$ cat config.mk
export PLATFORM = asap7
export DESIGN_NAME = mem_fill_arbiter
export DESIGN_NICKNAME = d
export VERILOG_FILES = /design/src/rtl/mem_fill_arbiter.sv
export SDC_FILE = /design/constraint.sdc
export NUM_CORES = 1
export LEC_CHECK = 0
export BUFFER_PORTS_ARGS = -buffer_cell BUFx4_ASAP7_75t_R
export CAP_MARGIN = 20
export CORE_ASPECT_RATIO = 1.1
export CORE_MARGIN = 2
export CORE_UTILIZATION = 49
export CORNER = WC
export DETAILED_ROUTE_END_ITERATION = 8
export HOLD_SLACK_MARGIN = 3.0
export PLACE_DENSITY = 0.78
export RECOVER_POWER = 25
export SKIP_LAST_GASP = 1
export SLEW_MARGIN = 20
export SYNTH_ARGS = -nofsm -noshare
export SYNTH_HDL_FRONTEND = slang
export SYNTH_SLANG_ARGS = --single-unit
$ cat constraint.sdc
# times in ps, capacitances in fF
create_clock -name clk -period 420 [get_ports clk]
set_clock_uncertainty 10 [all_clocks]
set_input_delay 21 -clock clk [delete_from_list [all_inputs] [get_ports clk]]
set_output_delay 21 -clock clk [all_outputs]
set_load 0.5 [all_outputs]
$ cat src/rtl/mem_fill_arbiter.sv
// Memory fill arbiter: serialises I-cache/D-cache block fills and D-cache write-through stores.
// Define ARB_ROUND_ROBIN_EN to alternate grants on contention instead of fixed D-cache priority.
module mem_fill_arbiter #(
  parameter int unsigned DATA_W          = 16,
  parameter int unsigned ADDR_W          = 16,
  parameter int unsigned WORDS_PER_BLOCK = 8,
  parameter int unsigned MEM_LATENCY     = 4
) (
  input  logic                               clk,
  input  logic                               rst_n,
  input  logic                               icache_req,
  input  logic [ADDR_W-1:0]                  icache_addr,
  input  logic                               dcache_req,
  input  logic [ADDR_W-1:0]                  dcache_addr,
  input  logic                               dcache_wr,
  input  logic [DATA_W-1:0]                  dcache_wdata,
  output logic                               mem_en,
  output logic                               mem_wr,
  output logic [ADDR_W-1:0]                  mem_addr,
  output logic [DATA_W-1:0]                  mem_wdata,
  input  logic [DATA_W-1:0]                  mem_rdata,
  input  logic                               mem_rvalid,
  output logic                               fill_valid,
  output logic [DATA_W-1:0]                  fill_data,
  output logic [$clog2(WORDS_PER_BLOCK)-1:0] fill_idx,
  output logic                               fill_sel,
  output logic                               icache_done,
  output logic                               dcache_done,
  output logic                               busy
);

  localparam int unsigned IDX_W = $clog2(WORDS_PER_BLOCK);
  localparam int unsigned CNT_W = IDX_W + 1;
  // Byte offset bits within a block of 2-byte words
  localparam int unsigned OFS_W = IDX_W + 1;
  localparam logic [ADDR_W-1:0] OFS_MASK = ADDR_W'((64'd1 << OFS_W) - 64'd1);

  if (WORDS_PER_BLOCK < 2 || (WORDS_PER_BLOCK & (WORDS_PER_BLOCK - 1)) != 0 || MEM_LATENCY < 1)
  begin : g_bad_params
    $error("mem_fill_arbiter: illegal parameterisation");
  end

  typedef enum logic [1:0] {
    ST_IDLE,
    ST_FILL,
    ST_WRITE,
    ST_DONE
  } state_t;

  state_t              state_q, state_d;
  logic                owner_q;
  logic [ADDR_W-1:0]   addr_q;
  logic [DATA_W-1:0]   data_q;
  logic [CNT_W-1:0]    icnt_q;
  logic [IDX_W-1:0]    rcnt_q;
  logic                grant_d;
  logic                take;
  logic [ADDR_W-1:0]   fill_base;

`ifdef ARB_ROUND_ROBIN_EN
  logic last_d_q;

  assign grant_d = dcache_req && (!icache_req || !last_d_q);

  // Remember who was granted last so contention alternates
  always_ff @(posedge clk or negedge rst_n) begin
    if (!rst_n) begin
      last_d_q <= 1'b0;
    end else if (take) begin
      last_d_q <= grant_d;
    end
  end
`else
  assign grant_d = dcache_req;
`endif

  assign take      = (state_q == ST_IDLE) && (icache_req || dcache_req);
  assign fill_base = addr_q & ~OFS_MASK;

  // State, latched request and word counters
  always_ff @(posedge clk or negedge rst_n) begin
    if (!rst_n) begin
      state_q <= ST_IDLE;
      owner_q <= 1'b0;
      addr_q  <= '0;
      data_q  <= '0;
      icnt_q  <= '0;
      rcnt_q  <= '0;
    end else begin
      state_q <= state_d;
      if (take) begin
        owner_q <= grant_d;
        addr_q  <= grant_d ? dcache_addr : icache_addr;
        data_q  <= grant_d ? dcache_wdata : '0;
        icnt_q  <= '0;
        rcnt_q  <= '0;
      end else begin
        if (mem_en && !mem_wr) icnt_q <= icnt_q + CNT_W'(1);
        if (fill_valid)        rcnt_q <= rcnt_q + IDX_W'(1);
      end
    end
  end

  // Next state and memory/fill/done outputs
  always_comb begin
    state_d     = state_q;
    mem_en      = 1'b0;
    mem_wr      = 1'b0;
    mem_addr    = '0;
    mem_wdata   = '0;
    fill_valid  = 1'b0;
    fill_data   = '0;
    fill_idx    = '0;
    fill_sel    = 1'b0;
    icache_done = 1'b0;
    dcache_done = 1'b0;
    busy        = (state_q != ST_IDLE);

    unique case (state_q)
      ST_IDLE: begin
        if (take) state_d = (grant_d && dcache_wr) ? ST_WRITE : ST_FILL;
      end
      ST_FILL: begin
        if (icnt_q < CNT_W'(WORDS_PER_BLOCK)) begin
          mem_en   = 1'b1;
          mem_addr = fill_base + ADDR_W'({icnt_q, 1'b0});
        end
        // Returns pass straight through; leaving FILL on the last one drops any extras
        if (mem_rvalid) begin
          fill_valid = 1'b1;
          fill_data  = mem_rdata;
          fill_idx   = rcnt_q;
          fill_sel   = owner_q;
          if (rcnt_q == IDX_W'(WORDS_PER_BLOCK - 1)) state_d = ST_DONE;
        end
      end
      ST_WRITE: begin
        mem_en    = 1'b1;
        mem_wr    = 1'b1;
        mem_addr  = addr_q;
        mem_wdata = data_q;
        state_d   = ST_DONE;
      end
      ST_DONE: begin
        icache_done = !owner_q;
        dcache_done = owner_q;
        state_d     = ST_IDLE;
      end
      default: state_d = ST_IDLE;
    endcase
  end

endmodule

==> results of run 1 <==
-- how the worst min path moves through the flow --
stage / endpoint
floorplan: addr_q[0]$_DFFE_PN0P_
global placement: addr_q[7]$_DFFE_PN0P_
detailed placement: addr_q[11]$_DFFE_PN0P_
CTS: data_q[9]$_DFFE_PN0P_
global route: data_q[1]$_DFFE_PN0P_
finish: data_q[1]$_DFFE_PN0P_
-- power breakdown --
part           internal [uW]  switching (uW)
combinational            230             160
sequential               157            31.8
clock                   25.4            28.5
-- kinds of logic after synthesis --
logic type / share of synthesized area (%)
other: 0.121
AOI/OAI and AO/OA: 19.0
xor gates and xnor gates: 0.890
buffers and inverters: 13.9
and+or+nand+nor: 21.9
DFF: 44.2
-- repair_timing --
action / 4_1_cts / 5_1_grt
endpoints found under the setup margin: 53 / 78
gates cloned: 4 / 1
pin swaps: 4 / 17
hold endpoints to repair: 77 / 0
hold buffers: 71 / 0
setup buffers: 5 / 6
-- placed cells by master, fill, tap and decap left out, drive strengths merged --
master     netlist  final
AO21             2      2
XOR2             1      1
OR5              1      1
XNOR2            1      1
OR2              1      1
AND3            21     21
OR3              3      3
AO32            17     17
AND2            25     27
BUF             36    229
AOI21           17     17
OA21             2      2
NAND2           21     21
INV             45     45
DFFASRHQN       42     42
OR4              2      2
NOR2            13     13
OAI22            2      2
TIEHI            1     42
OA211           16     16
OAI21            3      3
-- cell type report --
class,count,area share [%]
multi-input cells,150,27.7
repair buffers,221,35.1
inverters,45,3.38
flip-flops and latches,42,26.4
well taps,64,3.09
clock buffers,8,1.35
tie cells,42,3.04
-- registers in the layout (all words and copies together), names as in the netlist --
name,cells
icnt_q,4
owner_q,1
data_q,16
rcnt_q,3
addr_q,16
state_q,2
-- critical path, stage by stage (launching register included) --
cell and delay [ps]:
DFFASRHQNx1 106, BUFx3 39, BUFx6f 28, INVx4 11, AND3x4 43, BUFx6f 31
AND2x2 29, BUFx4 32
-- per-stage QoR --
step           hold slack (ps)  setup TNS, ps  util, %  cell area, sq um  std cells
2_1_floorplan            -17.2              0        -              37.8        313
3_3_place_gp              50.8              0     72.0              50.4        477
5_1_grt                   6.94           -600     86.3              60.4        572
3_5_place_dp              51.8              0     72.0              50.4        477
4_1_cts                   8.50           -228     82.8              58.0        565
6_report                  11.3          -88.3     86.3              60.4        572
-- routing by layer --
layer,up-vias,part of all wire (%)
M1,1305,-
M2,1722,31
M3,241,49
M4,84,11
M5,0,8.7
M6,0,0
M7,-,0
==> summary.txt, run 1 <==
Status -> finished, violations left
Violated checks -> negative setup slack
M4 Use GR -> 3.45%
DRC -> 0
Final net count -> 577
Final WS setup -> -12.3 ps
Worst-path clk slew -> 58 ps
WP data required -> 389 ps
Setup crit end -> fill_data[3]
Die H -> 13.0 microns
Most common cell in the netlist -> INVx1
First-pass GRT wire length -> 1.62 mm
GRT M3 Usage -> 16.0%
Ys flop type -> DFFASRHQNx1
Min-delay src -> dcache_req
DR vias/cell -> 5.86
Hold path depth -> 3
Pin count of the biggest net entering global routing -> 43
Worst IR drop on VDD -> 0.00371 V
Overflow after GRT -> 0
Seq/Total Area, Yosys -> 44.2%
CTS root buffer -> BUFx2
Initial DRC count -> 100
Sequential cell area -> 15.9 sq um
Gate count of the mapped netlist -> 272
Proportion of layout cells with a drive suffix above 1 -> 56.7%
Synth top area cells -> DFFASRHQNx1, BUFx2, AO32x1, AOI21x1, AND2x2
Min Tclk post-route -> 432 ps
Number of buffers created by CTS -> 5
Synth cell types -> 27
Fillers -> 289
Final hold vios -> 0
M2 Wirelength -> 330 microns
Pwr Total -> 633 uW
Setup violators final -> 23
Clock Path Buffers -> 2
Worst-margin pin slew -> 279 ps
Max Fclk -> 2.31 GHz
Number of global-route vias before repair -> 3228
R2R depth -> 8
Synth warn -> 1
Core area -> 70.0 sq um
Reg-to-Reg Start -> state_q[0]$_DFFE_PN0P_
Num rows -> 32
CP Capture Type -> output port
Area leader, netlist -> DFFASRHQNx1
Footprint of the multi-input gates -> 16.7 sq um
CP startpoint -> state_q[0]$_DFFE_PN0P_
M2 Usage GRT -> 15.2%
Clk Latency, worst-skew pair -> 79 ps
Min-delay worst type -> in2reg
Tcrit/Tclk final -> 103%
Startpoint Class -> flip-flop
TritonRoute pass-1 iters -> 2
Global route hottest layer -> M3
Total GRT Usage -> 7.90%
Critical setup path kind -> reg2out
Reg-to-reg endpoint -> rcnt_q[1]$_DFFE_PN0P_
N_diodes -> 0
FF-to-FF setup slack -> 0.1 ps
Max Cap Viol -> 0
Commonest cells post-synth -> INVx1, DFFASRHQNx1, BUFx2
Clk sink count -> 42
Initial Util -> 51.5%
Mean area per synthesized cell -> 0.133 sq um
Peak fanout along the critical path -> 5
Total routed wirelength -> 1.07 mm
Die Span X -> 12.2 microns
Final GP Congestion -> 0.556
H-tree levels -> 2
Final slew viol count -> 0
DP Worst Slack -> 26.8 ps
CTS tree -> done
Arr. time, crit path -> 401 ps
ANT nets after route -> 0
Yosys top cell area share -> 44.2%
Async SR Flop Fraction -> 100%
IO Count -> 128
M3 WL -> 522 microns
Port Buffers -> 127
Routed via count -> 3352
Worst slew margin -> 12.7%
Layout Area Growth over Synthesis -> 67.5%
PD cells -> 10500 nW/um^2
Cell area after synthesis -> 36.0 sq um
Pleak -> 0.808 uW
RSZ-0062 raised after global routing -> yes
Hpwl dp -> 764 microns
WL M4 -> 121 microns
Yosys reg bits -> 42
WL/cell -> 1.87 microns
Full die area -> 158 sq um
Power figures use the tool's default switching activity.
==> run 2: changes to the inputs <==
--- a/config.mk
+++ b/config.mk
@@ -5,15 +5,18 @@
 export SDC_FILE = /design/constraint.sdc
 export NUM_CORES = 1
 export LEC_CHECK = 0
+export ABC_AREA = 1
 export BUFFER_PORTS_ARGS = -buffer_cell BUFx4_ASAP7_75t_R
 export CAP_MARGIN = 20
+export CELL_PAD_IN_SITES_DETAIL_PLACEMENT = 1
+export CELL_PAD_IN_SITES_GLOBAL_PLACEMENT = 1
 export CORE_ASPECT_RATIO = 1.1
 export CORE_MARGIN = 2
-export CORE_UTILIZATION = 49
+export CORE_UTILIZATION = 37
 export CORNER = WC
 export DETAILED_ROUTE_END_ITERATION = 8
 export HOLD_SLACK_MARGIN = 3.0
-export PLACE_DENSITY = 0.78
+export PLACE_DENSITY = 0.77
 export RECOVER_POWER = 25
 export SKIP_LAST_GASP = 1
 export SLEW_MARGIN = 20
==> run 2 against run 1 <==
Compared with the run above: the run still ends with negative setup slack unresolved; non-clock buffer count increased by 3; clock power decreased by 16%; final area increased by 4.6%; sequential share of layout area decreased by 1.2 points; worst hold slack got worse by 0.64 ps; sequential cell count unchanged; final cell count increased by 6.6%; global-route usage decreased by 0.71 points.
==> summary.txt, run 2 <==
Number of global-route vias before repair -> 3424 (+6.1%)
Area leader, netlist -> DFFASRHQNx1
RSZ-0062 raised after global routing -> yes
Hold Path Sink -> addr_q[1]$_DFFE_PN0P_
Die H -> 14.6 microns (+12%)
Synth top area cells -> DFFASRHQNx1, NOR2x1, AND2x2, AO21x1, AND3x1
Min-delay src -> dcache_addr[1]
Hpwl dp -> 859 microns (+13%)
CTS root buffer -> BUFx2
CTS tree -> done
FF-to-FF setup slack -> -1 ps (about the same)
Ys flop type -> DFFASRHQNx1
Pin count of the biggest net entering global routing -> 43 (unchanged)
Number of buffers created by CTS -> 5 (unchanged)
CP max-delay cell -> DFFASRHQNx1
Full die area -> 198 sq um (+25%)
Total routed wirelength -> 1.22 mm (+15%)
M2 Wirelength -> 387 microns (+17%)
R2R depth -> 7 (-1)
Min-delay worst type -> in2reg
Routed via count -> 3465 (+3.4%)
Worst IR drop on VDD -> 0.00321 V (-14%)
ANT nets after route -> 0 (unchanged)
Status -> finished, violations left
Setup violators final -> 28 (+22%)
Max Fclk -> 2.29 GHz (-0.88%)
Die Span X -> 13.6 microns (+12%)
Proportion of layout cells with a drive suffix above 1 -> 59.2% (+2.5 points)
Yosys reg bits -> 42 (unchanged)
Synth cell types -> 27 (unchanged)
Seq/Total Area, Yosys -> 42.5% (-1.7 points)
Critical setup path kind -> reg2out
Clk Latency, worst-skew pair -> 85 ps (+6 ps)
Crit path cell chain -> NAND2x2, BUFx6f, NOR2x2, AND2x2, BUFx4
Main combinational cell family by area after synthesis -> simple AND/OR/NAND/NOR gates
IO Count -> 128 (unchanged)
Peak fanout along the critical path -> 9 (+4)
Clock Path Buffers -> 2 (unchanged)
WL M4 -> 110 microns (-9.1%)
Gate count of the mapped netlist -> 273 (+0.37%)
Reg-to-Reg Start -> state_q[1]$_DFFE_PN0P_
Fin Setup TNS -> -337 ps (-249 ps)
Port Buffers -> 127 (unchanged)
Final hold vios -> 0 (unchanged)
Pleak -> 0.818 uW (+1.3%)
Layout Area Growth over Synthesis -> 68.5%
Clk sink count -> 42 (unchanged)
Tcrit/Tclk final -> 104% (+0.92 points)
Hold path depth -> 4 (+1)
Arr. time, crit path -> 405 ps (+4 ps)
PD cells -> 9920 nW/um^2 (-5.4%)
Max Cap Viol -> 0 (unchanged)
Min Tclk post-route -> 436 ps (+3.85 ps)
Overflow after GRT -> 0 (unchanged)
DRC -> 0 (unchanged)
Mean area per synthesized cell -> 0.137 sq um (+3.7%)
Reg-to-reg endpoint -> addr_q[2]$_DFFE_PN0P_
Initial DRC count -> 40 (-60%)
Initial Util -> 38.5% (-13 points)
Core area -> 97.5 sq um (+39%)
First-pass GRT wire length -> 1.80 mm (+11%)
Top Registers -> addr_q (16), data_q (16), icnt_q (4)
Total GRT Usage -> 7.19% (-0.71 points)
Adder-cell area share of the yosys netlist -> 0% (unchanged)
Commonest non-fill, non-tap cell in the layout -> BUFx4
N_diodes -> 0 (unchanged)
Yosys top cell area share -> 42.5% (-1.7 points)
DR vias/cell -> 5.68 (-3.1%)
Max incr delay on CP -> 130 ps (+24 ps)
Most common cell in the netlist -> NOR2x1
Violated checks -> negative setup slack
Pwr Total -> 626 uW (-0.99%)
Cell area after synthesis -> 37.5 sq um (+4.0%)
Final slew viol count -> 0 (unchanged)
WP data required -> 389 ps (about the same)
Worst-path clk slew -> 62 ps (+4 ps)
Worst-margin pin slew -> 296 ps (+16.9 ps)
Final WS setup -> -16.1 ps (-3.85 ps)
Commonest cells post-synth -> NOR2x1, DFFASRHQNx1, AND2x2
Post-synthesis compound-gate area fraction -> 17.8% (-1.2 points)
Final net count -> 603 (+4.5%)
Num rows -> 38 (+19%)
Most frequent cells in the layout -> BUFx4, BUFx2, DFFASRHQNx1, TIEHIx1, NOR2x1
Final GP Congestion -> 0.551 (-1.0%)
Async SR Flop Fraction -> 100% (unchanged)
WL/cell -> 2.01 microns (+7.5%)
Synth warn -> 1 (unchanged)
Simple-Gate Fraction of Synth Area -> 31.3% (+9.4 points)
TritonRoute pass-1 iters -> 4 (+2)
CP Capture Type -> output port
Xor/xnor share of the synthesized area -> 0% (-0.89 points)
H-tree levels -> 2 (unchanged)
M3 WL -> 616 microns (+18%)
Startpoint Class -> flip-flop
Worst slew margin -> 7.46% (-5.3 points)
[run 2: report_power, final]
part | leakage (uW) | switching [uW] | internal (uW) | total (uW)
sequential | 0.0943 | 32.9 | 155 | 188
combinational | 0.716 | 177 | 215 | 393
clock | 0.00813 | 32.0 | 13.2 | 45.2
[run 2: cells by family after synthesis]
| kind of cell | after synthesis |
|---|---|
| AO/OA/AOI/OAI | 61 |
| buffers and inverters | 45 |
| flip-flops | 42 |
| other | 1 |
| AND/OR/NAND/NOR | 124 |
[run 2: final cells by class]
type	count	area, sq um
fill	787	34.3
timing repair buffer	224	21.7
multi-input combinational	188	19.5
sequential	42	15.9
tap	76	2.22
tie	42	1.84
inverter	30	1.44
clock buffer	6	0.437
clock inverter	2	0.160
[run 2: critical path: cells and delay by family, from the launching register on]
kind | cells | cell delay (ps)
DFF | 1 | 130
and+or+nand+nor | 3 | 112
buffers and inverters | 2 | 76
[run 2: metrics by stage]
stage	hold slack [ps]	setup WS (ps)	std cells	util, %	instance area (sq um)
after CTS	4.27	-18.7	586	62.0	60.5
after detailed placement	54.0	13.1	509	54.8	53.4
after global routing	3.05	-36.9	610	64.8	63.2
after global placement	52.7	22.0	509	54.8	53.4
final	10.7	-16.1	610	64.8	63.2
after floorplan	-17.2	77.4	314	-	39.3
[run 2: worst max path at each step]
stage                           start                     to  slack, ps  cells after the start
6_report       state_q[1]$_DFFE_PN0P_           fill_data[8]        -16                      5
4_1_cts        state_q[0]$_DFFE_PN0P_           mem_addr[10]        -19                      7
5_1_grt        state_q[1]$_DFFE_PN0P_           mem_addr[10]        -37                      6
3_5_place_dp   state_q[0]$_DFFE_PN0P_           mem_addr[14]         13                      6
3_3_place_gp   state_q[0]$_DFFE_PN0P_            mem_addr[6]         22                      6
2_1_floorplan  state_q[0]$_DFFE_PN0P_  rcnt_q[2]$_DFFE_PN0P_         77                      6
[run 2: metal layers]
layer	GRT usage [%]	share of wire [%]	up-vias
M1	-	-	1354
M2	12.8	32	1805
M3	14.6	50	207
M4	3.35	9.0	99
M5	4.49	9.0	0
M6	0	0	0
M7	0	0	-
[run 2: timing repair]
item	CTS	global route
gates cloned	3	4
pin swaps	4	8
hold buffers	57	11
endpoints found under the setup margin	54	88
setup buffers	9	9
endpoints found under the hold margin	77	10
==> run 3: changes to the inputs <==
==> constraint.sdc (replaced) <==
# times in ps, capacitances in fF
create_clock -name clk -period 420 [get_ports clk]
set_clock_uncertainty 10 [all_clocks]
set_input_delay 21 -clock clk [delete_from_list [all_inputs] [get_ports clk]]
set_output_delay 21 -clock clk [all_outputs]
set_load 2 [all_outputs]
==> run 3 against run 2 <==
Compared with the run above: the flow still finishes with violations (negative setup slack); utilization decreased by 0.39 points; via count decreased by 0.26%; sequential cell count did not move; register-to-register slack lost 14 ps; sequential power barely moved; clock power shrank 0.9%; final cell count fell by 0.98%; largest power group unchanged.
==> summary.txt, run 3 (same netlist as run 2, synthesis figures left out) <==
Worst slew margin -> 8.75% (+1.3 points)
Top Registers -> addr_q (16), data_q (16), icnt_q (4)
M3 WL -> 604 microns (-1.9%)
Die Span X -> 13.6 microns (unchanged)
Final net count -> 597 (-1.0%)
Overflow after GRT -> 0 (unchanged)
Clk sink count -> 42 (unchanged)
Most used cell, CP -> BUFx3
CTS root buffer -> BUFx2
Num rows -> 38 (unchanged)
Uppermost layer routed -> M5
Pwr Total -> 661 uW (+5.4%)
Crit path cell chain -> BUFx3, BUFx3, BUFx2, NAND2x2, NOR2x2, BUFx6f, NOR2x1, AO21x2
WL M4 -> 126 microns (+15%)
Routed via count -> 3456 (-0.26%)
ANT nets after route -> 0 (unchanged)
Total routed wirelength -> 1.23 mm (+0.25%)
WP data required -> 469 ps (+80 ps)
Final slew viol count -> 0 (unchanged)
Min-delay worst type -> in2reg
N_diodes -> 0 (unchanged)
Layout Area Growth over Synthesis -> 67.5%
H-tree levels -> 2 (unchanged)
Status -> finished, violations left
Setup violators final -> 43 (+54%)
CP Capture Type -> flip-flop
Clk Latency, worst-skew pair -> 84 ps (about the same)
DR vias/cell -> 5.72 (+0.73%)
RSZ-0062 raised after global routing -> yes
IO Count -> 128 (unchanged)
Number of buffers created by CTS -> 5 (unchanged)
Worst-path clk slew -> 64 ps (+2 ps)
M2 Wirelength -> 377 microns (-2.6%)
Max incr delay on CP -> 106 ps (-24 ps)
Full die area -> 198 sq um (unchanged)
Final hold vios -> 0 (unchanged)
CTS tree -> done
Pin count of the biggest net entering global routing -> 43 (unchanged)
Final GP Congestion -> 0.556 (+0.94%)
Max Fclk -> 2.30 GHz (+0.30%)
Min Tclk post-route -> 435 ps (-1.28 ps)
Worst IR drop on VDD -> 0.00330 V (+2.7%)
CP delay by family, top -> buffers and inverters
WL/cell -> 2.03 microns (+1.2%)
Hpwl dp -> 860 microns (about the same)
Initial Util -> 38.5% (unchanged)
Port Buffers -> 127 (unchanged)
Startpoint Class -> flip-flop
Clock Path Buffers -> 2 (unchanged)
Core area -> 97.5 sq um (unchanged)
Die H -> 14.6 microns (unchanged)
Most frequent cells in the layout -> BUFx4, BUFx2, NOR2x1, DFFASRHQNx1, TIEHIx1
Pleak -> 0.823 uW (+0.59%)
Buffers & Inverters on Critical Path -> 4 (+2)
Tcrit/Tclk final -> 104% (-0.31 points)
Total GRT Usage -> 7.27% (+0.076 points)
PD cells -> 10500 nW/um^2 (+6.1%)
Max Cap Viol -> 0 (unchanged)
Final WS setup -> -14.9 ps (+1.29 ps)
Fin Setup TNS -> -389 ps (-51.6 ps)
Initial DRC count -> 68 (+70%)
First-pass GRT wire length -> 1.84 mm (+2.3%)
Proportion of layout cells with a drive suffix above 1 -> 58.7% (-0.46 points)
Critical setup path kind -> reg2reg
Worst-margin pin slew -> 292 ps (-4.14 ps)
Violated checks -> negative setup slack
Peak fanout along the critical path -> 15 (+6)
Arr. time, crit path -> 484 ps (+79 ps)
DRC -> 0 (unchanged)
Number of global-route vias before repair -> 3519 (+2.8%)
Commonest non-fill, non-tap cell in the layout -> BUFx4
CP max-delay cell -> DFFASRHQNx1
TritonRoute pass-1 iters -> 3 (-1)
[run 3: changes by cell type in the layout (fill, tap and decap cells not counted), sizes merged]
cell	change
NAND2	-1
BUF	-5
[run 3: power by group]
group / internal, uW / switching, uW
Combinational: 227 / 202
Sequential: 155 / 30.8
Clock: 13.2 / 31.6
Total: 395 / 265
[run 3: area by class of cell]
type | instances | area (sq um)
clock buffer | 6 | 0.437
fill | 809 | 34.7
clock inverter | 2 | 0.160
sequential | 42 | 15.9
tie | 42 | 1.84
inverter | 30 | 1.44
timing repair buffer | 219 | 21.5
tap | 76 | 2.22
multi-input combinational | 187 | 19.3
[run 3: per-layer routing]
metal | global-route usage (%) | vias to the layer above
M2 | 12.8 | 1785
M6 | 0 | 0
M3 | 15.2 | 234
M1 | - | 1341
M7 | 0 | -
M4 | 3.25 | 96
M5 | 4.27 | 0
[run 3: final timing paths]
path	startpoint	endpoint	slack, ps	cells after the start
hold reg to reg	rcnt_q[2]$_DFFE_PN0P_	rcnt_q[2]$_DFFE_PN0P_	86	1
setup / recovery	state_q[1]$_DFFE_PN0P_	addr_q[8]$_DFFE_PN0P_	-15	8
max in group asynchronous	rst_n	rcnt_q[1]$_DFFE_PN0P_	249	5
setup reg to reg	state_q[1]$_DFFE_PN0P_	addr_q[8]$_DFFE_PN0P_	-15	8
min in group asynchronous	rst_n	data_q[12]$_DFFE_PN0P_	74	5
hold / removal	dcache_wdata[13]	data_q[13]$_DFFE_PN0P_	10	4
[run 3: repair_timing]
item	4_1_cts	5_1_grt
endpoints found under the setup margin	54	57
setup buffers	19	5
cloned	3	2
hold buffers	55	3
pin swaps	4	8
endpoints found under the hold margin	76	3
[run 3: worst reg2reg max path: stages, from the launching register on]
cell and delay (ps):
DFFASRHQNx1 106, BUFx3 37, BUFx3 31, BUFx2 38, NAND2x2 33, NOR2x2 52, BUFx6f 56, NOR2x1 21
AO21x2 27
[run 3: per-stage QoR]
step / cell area [sq um] / std cells / hold WS [ps] / setup WS, ps / utilization [%]
final: 62.8 / 604 / 10.2 / -14.9 / 64.4
after global routing: 62.8 / 604 / 1.67 / -29.2 / 64.4
after CTS: 61.5 / 594 / 5.28 / -9.83 / 63.1
after detailed placement: 53.4 / 509 / 52.1 / 7.34 / 54.8
after global placement: 53.4 / 509 / 52.3 / 19.1 / 54.8
after floorplan: 39.3 / 314 / -17.2 / 71.5 / -
